[src/rtl/l2_lane_feeder.sv]
// ============================================================================
// Module : l2_lane_feeder
// Brief  : Streams per-dimension squared (or, with KNN_L1_DIST_EN, absolute)
//          query/sample differences four lanes per beat over valid/ready.
// Rev    : 1.0 - initial release
// ============================================================================
`default_nettype none

module l2_lane_feeder #(
  parameter int Bit = 18,
  parameter int FW  = 8,
  parameter int DIM = 8
) (
  input  logic                clk,
  input  logic                rst,
  input  logic                start,
  input  logic [DIM*FW-1:0]   query,
  input  logic [DIM*FW-1:0]   sample,
  input  logic                out_ready,
  output logic [Bit-3:0]      first_l2,
  output logic [Bit-3:0]      second_l2,
  output logic [Bit-3:0]      third_l2,
  output logic [Bit-3:0]      fourth_l2,
  output logic                beat_valid,
  output logic                beat_last,
  output logic                busy,
  output logic                done
);

  localparam int c_NB = DIM / 4;
  localparam int c_KW = (c_NB > 1) ? $clog2(c_NB) : 1;
  localparam logic [c_KW-1:0] c_LAST = c_KW'(c_NB - 1);

  typedef enum logic [0:0] {
    IDLE = 1'b0,
    RUN  = 1'b1
  } state_t;

  state_t              r_state, w_state;
  logic [c_KW-1:0]     r_k, w_k, w_src_k;
  logic [DIM*FW-1:0]   r_q, r_s, w_q, w_s, w_src_q, w_src_s;
  logic [Bit-3:0]      r_lane [4];
  logic [Bit-3:0]      w_lane [4];
  logic [Bit-3:0]      w_calc [4];
  logic                r_valid, w_valid;
  logic                r_last, w_last;
  logic                r_busy, w_busy;
  logic                r_done, w_done;

  function automatic logic [Bit-3:0] lane_val(input logic [FW-1:0] a,
                                              input logic [FW-1:0] b);
    logic signed [FW:0] diff;
    logic [FW:0]        neg;
    logic [FW-1:0]      mag;
`ifndef KNN_L1_DIST_EN
    logic [2*FW-1:0]    sq;
`endif
    diff = $signed({1'b0, a}) - $signed({1'b0, b});
    neg  = -diff;
    mag  = diff[FW] ? neg[FW-1:0] : diff[FW-1:0];
    lane_val = '0;
`ifdef KNN_L1_DIST_EN
    lane_val[FW-1:0] = mag;
`else
    sq = {{FW{1'b0}}, mag} * {{FW{1'b0}}, mag};
    lane_val[2*FW-1:0] = sq;
`endif
    return lane_val;
  endfunction

  // Lanes for the beat about to be presented: beat 0 of the live inputs when
  // starting, otherwise the next beat of the captured vectors.
  always_comb begin
    if (r_state == IDLE) begin
      w_src_q = query;
      w_src_s = sample;
      w_src_k = '0;
    end else begin
      w_src_q = r_q;
      w_src_s = r_s;
      w_src_k = (r_k == c_LAST) ? '0 : r_k + c_KW'(1);
    end
    for (int j = 0; j < 4; j++) begin
      w_calc[j] = lane_val(w_src_q[(4*int'(w_src_k)+j)*FW +: FW],
                           w_src_s[(4*int'(w_src_k)+j)*FW +: FW]);
    end
  end

  always_comb begin
    w_state = r_state;
    w_k     = r_k;
    w_q     = r_q;
    w_s     = r_s;
    w_valid = r_valid;
    w_last  = r_last;
    w_busy  = r_busy;
    w_done  = 1'b0;
    for (int j = 0; j < 4; j++) w_lane[j] = r_lane[j];

    case (r_state)
      IDLE: begin
        if (start) begin
          w_state = RUN;
          w_q     = query;
          w_s     = sample;
          w_k     = '0;
          w_valid = 1'b1;
          w_busy  = 1'b1;
          w_last  = (c_LAST == '0);
          for (int j = 0; j < 4; j++) w_lane[j] = w_calc[j];
        end
      end
      RUN: begin
        if (out_ready) begin
          if (r_k == c_LAST) begin
            w_state = IDLE;
            w_k     = '0;
            w_valid = 1'b0;
            w_busy  = 1'b0;
            w_last  = 1'b0;
            w_done  = 1'b1;
            for (int j = 0; j < 4; j++) w_lane[j] = '0;
          end else begin
            w_k    = w_src_k;
            w_last = (w_src_k == c_LAST);
            for (int j = 0; j < 4; j++) w_lane[j] = w_calc[j];
          end
        end
      end
      default: w_state = IDLE;
    endcase
  end

  always_ff @(posedge clk) begin
    if (!rst) begin
      r_state <= IDLE;
      r_k     <= '0;
      r_q     <= '0;
      r_s     <= '0;
      r_valid <= 1'b0;
      r_last  <= 1'b0;
      r_busy  <= 1'b0;
      r_done  <= 1'b0;
      for (int j = 0; j < 4; j++) r_lane[j] <= '0;
    end else begin
      r_state <= w_state;
      r_k     <= w_k;
      r_q     <= w_q;
      r_s     <= w_s;
      r_valid <= w_valid;
      r_last  <= w_last;
      r_busy  <= w_busy;
      r_done  <= w_done;
      for (int j = 0; j < 4; j++) r_lane[j] <= w_lane[j];
    end
  end

  assign first_l2   = r_lane[0];
  assign second_l2  = r_lane[1];
  assign third_l2   = r_lane[2];
  assign fourth_l2  = r_lane[3];
  assign beat_valid = r_valid;
  assign beat_last  = r_last;
  assign busy       = r_busy;
  assign done       = r_done;

endmodule

`default_nettype wire

[config.mk]
export PLATFORM = ihp-sg13g2
export DESIGN_NAME = l2_lane_feeder
export DESIGN_NICKNAME = d
export VERILOG_FILES = /design/src/rtl/l2_lane_feeder.sv
export SDC_FILE = /design/constraint.sdc
export NUM_CORES = 1
export LEC_CHECK = 0
export BUFFER_PORTS_ARGS = -buffer_cell sg13g2_buf_2
export CORE_AREA = 18 18 321 233
export CTS_BUF_LIST = sg13g2_buf_4 sg13g2_buf_8 sg13g2_buf_16
export DETAILED_ROUTE_END_ITERATION = 16
export DIE_AREA = 0 0 339 251
export HOLD_SLACK_MARGIN = 0.1
export PLACE_DENSITY = 0.8
export SYNTH_ARGS = -nofsm -noshare
export SYNTH_HDL_FRONTEND = slang
export SYNTH_SLANG_ARGS = --single-unit
[constraint.sdc]
create_clock -name clk -period 3.9 [get_ports clk]
set_clock_uncertainty 0.2 [all_clocks]
set_input_delay 0.78 -clock clk [delete_from_list [all_inputs] [get_ports clk]]
set_output_delay 0.78 -clock clk [all_outputs]
set_load 0.01 [all_outputs]
## After elaboration in Yosys (flattened, before gate mapping)

Memories as Yosys holds them, arrays and structs flattened.
Index checks and enable logic that the tools add are counted.

| storage, ports and cells | value |
|---|---|
| bits in registers | 132 |
| bits in writable memories | 64 |
| bits of input ports | 132 |
| output and inout bits | 68 |
| word-level logic and storage cells | 74 |
| memories | 1 |

| cells by class | value |
|---|---|
| add/sub/neg operators | 12 |
| multipliers | 4 |
| equality and inequality tests | 3 |
| shift operators | 8 |
| multiplexer cells | 31 |
| bitwise gates (word level) | 5 |
| reductions and logical operators | 4 |

Memory list:

| memory | depth | bits a word | read ports | clocked after memory_dff | write ports | line | source |
|---|---|---|---|---|---|---|---|
| r_lane | 4 | 16 | 4 | 0 | 4 | 42 | `logic [Bit-3:0] r_lane [4];` |

Operator list:

| cell | number |
|---|---|
| 2-to-1 mux 64 bit | 5 |
| indexed part select 64 x 32 -> 8 bit | 3 |
| indexed part select 64 x 8 -> 8 bit | 3 |
| one-hot mux 64 bit (2 select lines) | 1 |
| indexed part select 64 x 7 -> 8 bit | 2 |
| multiplier 8 x 8 -> 16 bit | 4 |
| 2-to-1 mux 16 bit | 4 |
| subtractor 8 x 8 -> 9 bit | 4 |
| 2-to-1 mux 8 bit | 4 |
| negator 8 bit | 4 |
| 2-to-1 mux 1 bit | 14 |
| adder 3 x 2 -> 4 bit (second input constant) | 2 |
| one-hot mux 1 bit (2 select lines) | 3 |
| AND reduction 3 bit | 2 |
| adder 3 x 1 -> 4 bit (second input constant) | 1 |
| != test 2 bit (second input constant) | 2 |
| bitwise OR 1 bit | 4 |
| AND reduction 2 bit | 2 |
| != test 2 x 1 -> 1 bit (second input constant) | 1 |
| adder 1 bit (second input constant) | 1 |
| inverter 1 bit | 1 |

## Longest topological paths before layout

| depth | value |
|---|---|
| depth after elaboration | 13 |
| depth in mapped cells | 30 |

## Least setup slack after synthesis

No wires, ideal clock.

| timing path | value |
|---|---|
| path type | input to register |
| start point | input port sample[26] |
| end point | memory r_lane[3][13] (netlist name) |
| library setup time | 0.128 ns |
| arrival | 3.721 ns |
| slack | -0.149 ns |
| stages on the path | 25 |
| path buffers | 7 |
| path through | nor2b_1 -> a21oi_2 -> a221oi_1 -> a221oi_1 -> buf_4 -> buf_16 -> o21ai_1 -> o21ai_1 -> a221oi_1 -> buf_8 -> buf_16 -> a21oi_1 -> or4_1 -> buf_1 -> a22oi_1 -> buf_2 -> xnor2_1 -> xnor2_1 -> buf_4 -> mux2_2 -> a21o_2 -> a221oi_1 -> o21ai_1 -> xnor2_1 -> o21ai_1 |

RTL lines:

| what | line | source |
|---|---|---|
| start: declaration | 18 | `input logic [DIM*FW-1:0] sample,` |
| end: declaration | 42 |  |

==> results.yml <==
outcome:
  status: "complete, but fails checks"
  violations: "max-fanout violations, negative setup slack"
floorplanning:
  die_x_um: 339
  die_area_um2: 85100
  row_count: 56
  die_y_um: 251
  core_area_um2: 64000
  initial_core_util: 0.565
  io_pins: 200
  tap_cells: 0
synthesis:
  avgSynthCellArea_um2: 12.7
  synth_seq_cells: 192
  synthCells: 2855
  synth_area_leader_cell: "dfrbpq_1"
  yosys-top-cells-area: "dfrbpq_1, a21oi_1, nand2_1"
  ys.flop_type: "dfrbpq_1"
  synth_area_um2: 36200
  yosys_warnings: 1
  ys_seq_area_frac: 0.260
  netlist.area_leader.share: 0.260
  ys_types: 42
setup_path:
  worstPathMaxFanout: 5
  end_kind: "flop"
  required_ns: 3.89
  startpoint_type: "input pin"
  path_buf_inv: 3
  max_stage_delay_ns: 0.24
  arrival_ns: 4.05
  cp_common_cell: "a21o_1"
  cp_cell_sequence: "buf_2 -> nor2b_1 -> buf_1 -> a21o_1 -> nand2_1 -> a221oi_1 -> a21o_2 -> a22oi_1 -> nor4_1 -> nand3_1 -> a22oi_1 -> buf_1 -> a21oi_2 -> o21ai_1 -> nand2b_2 -> a21o_1 -> nand3b_1 -> a21o_1 -> a221oi_1 -> nor2_1 -> o21ai_1 -> a21o_1"
  critPathKind: "input pin to flop"
  cp_slowest_cell: "nor4_1"
  cp_top_family: "compound AO/OA/AOI/OAI gates"
clock_tree:
  cts_buffer_depth: 3
  path_clk_slew_ns: 0.02
  cts_max_level: 5
  cts_buffers: 49
  clockRootBuffer: "buf_16"
  clock-sinks: 192
  cts_tree: "built"
  insertion_delay_ns: 0.30
sta:
  timing.final.crit_share: 1.04
  worst_pin_slew_ns: 0.631
  drv_fanout: 1
  whs_ns: 0.102
  hold_viol: 0
  rsz0062_at_grt: "yes"
  max_freq_mhz: 246
  relSlewSlack: 0.748
  slew_violations: 0
  setup_ws_ns: -0.170
  tns_ns: -1.87
  fin_crit_ns: 4.07
  setup_viol: 15
routing:
  route.metal4.wl_um: 12500
  wl_metal3_um: 41000
  drc: 0
  detail_route.iter0.violations: 2153
  dr.pass1.iters: 5
  via_per_inst: 6.55
  wl_um: 103000
  wl_metal2_um: 48900
  via_count: 25400
  ant_nets: 0
  routedWlPerCell_um: 26.6
global_route:
  groute.usage.overall: 0.145
  grt_max_degree: 17
  grt.overflow.total: 0
  grt_pass1_vias: 22600
  grt_pass1_wl_um: 150000
  antenna_found_initial: 0
run:
  maxCapViolations: 0
finish:
  flow.area_growth_from_synthesis_pct: 28.5
  antenna_cells: 0
  final_core_util: 0.727
  layout_commonest_cell: "buf_1"
  final_cell_mix: "buf_1, nand2_1, buf_2, a21oi_1, nor2_1"
  nets: 4006
  drive_gt1_frac: 0.147
worst_hold_path:
  hp-class: "flop to flop"
place:
  io_buffers: 195
  place.gp.congestion: 0.553
  dp_hpwl_um: 77500
pwr:
  p_leak_nw: 1450
  ir_worst_vdd_mv: 9.53
  p_per_area_nw_per_um2: 318
  power_mw: 14.8
## power by group
part | internal [mW] | total (mW) | switching, mW
registers | 2.99 | 3.07 | 0.0818
logic | 3.96 | 9.12 | 5.16
clock network | 1.82 | 2.61 | 0.789
total | 8.77 | 14.8 | 6.03
## per-stage QoR
| stage | cell area [um2] | instances | setup WS (ns) |
|---|---|---|---|
| 3_3_place_gp | 42100 | 3675 | -0.212 |
| 5_1_grt | 46500 | 3872 | -0.319 |
| 6_report | 46500 | 3872 | -0.170 |
| 4_1_cts | 44700 | 3753 | 0.00640 |
| 2_1_floorplan | 37600 | 3049 | -0.100 |
| 3_5_place_dp | 42100 | 3675 | -0.370 |
## cell usage after synthesis, types with 4 or more instances
library cell and number:
or2_1 41, inv_1 34, and2_1 44, a22oi_1 89, nand2_2 6, or3_1 22
nor2_2 5, and3_1 18, buf_8 13, and4_1 9, nand3_1 91, nor2_1 232
nand2b_1 158, buf_1 216, buf_4 37, xnor2_1 153, a21oi_2 22, a221oi_1 56
buf_16 4, xor2_1 48, nor2b_1 63, o21ai_1 215, nor3_1 62, nor4_1 20
or4_1 8, nand2_1 334, nor3_2 8, a21oi_1 305, dfrbpq_1 192, a21o_1 77
nand3b_1 16, buf_2 87, mux2_1 119, nand4_1 39
## area by class of cell
class / count / area [um2]
Multi-Input combinational cell: 2270 / 23700
Fill cell: 2843 / 17500
Timing Repair Buffer: 1131 / 9560
Sequential cell: 192 / 9410
Clock buffer: 49 / 2220
Tie cell: 196 / 1420
Inverter: 34 / 185
## logic make-up (layout without fill, tap and decap cells)
| group | Yosys count | after routing | share of synthesized area |
|---|---|---|---|
| compound gates | 765 | 765 | 0.216 |
| xor+xnor | 201 | 201 | 0.0806 |
| buf+inv | 391 | 1214 | 0.0986 |
| flops | 192 | 192 | 0.260 |
| mux | 123 | 123 | 0.0624 |
| other cells | 2 | 196 | 0.000401 |
| simple gates | 1181 | 1181 | 0.282 |
## state kept, by name (all words and copies together), names as in the netlist
signal / flops
r_lane: 60
r_state: 1
r_s: 64
busy: 1
done: 1
r_k: 1
r_q: 64
## layer usage
metal   global-route usage  vias up  share of wire
Metal3               0.213     2068           0.40
Metal5            0.000873        -         0.0050
Metal4              0.0130       76           0.12
Metal1                   -    11800              -
Metal2               0.374    11400           0.48
## worst register-to-register path, stage delays in order (launching register included)
cell and delay (ns):
dfrbpq_2 0.21, buf_8 0.11, buf_16 0.09, buf_2 0.09
mux2_1 0.18, mux2_2 0.18, nand2_1 0.09, nand3_1 0.15
a21o_2 0.22, and4_1 0.12, nor4_1 0.22, nand3_1 0.24
a22oi_1 0.23, buf_1 0.13, a21oi_2 0.03, o21ai_1 0.24
nand2b_2 0.18, a21o_1 0.13, nand3b_1 0.19, a21o_1 0.16
a221oi_1 0.21, nor2_1 0.09, o21ai_1 0.11, a21o_1 0.12
## worst paths after layout
path / start / endpoint / slack [ns] / depth (start not counted)
min: r_lane[3][13]$_SDFFE_PN0P_ / r_lane[3][13]$_SDFFE_PN0P_ / 0.10 / 2
max reg2reg: r_k$_SDFFE_PN0P_ / r_lane[0][14]$_SDFFE_PN0P_ / -0.12 / 23
max: query[1] / r_lane[0][14]$_SDFFE_PN0P_ / -0.17 / 22
min reg2reg: r_lane[3][13]$_SDFFE_PN0P_ / r_lane[3][13]$_SDFFE_PN0P_ / 0.10 / 2
## what timing repair did
item                                   in CTS  in global routing
setup endpoints to repair                  25                 32
setup buffers                              20                124
pin swaps                                  26                169
hold buffers                                9                  0
resized for setup                          21                172
endpoints found under the hold margin       9                  0
Note: power is estimated with default switching activity, not from simulation.
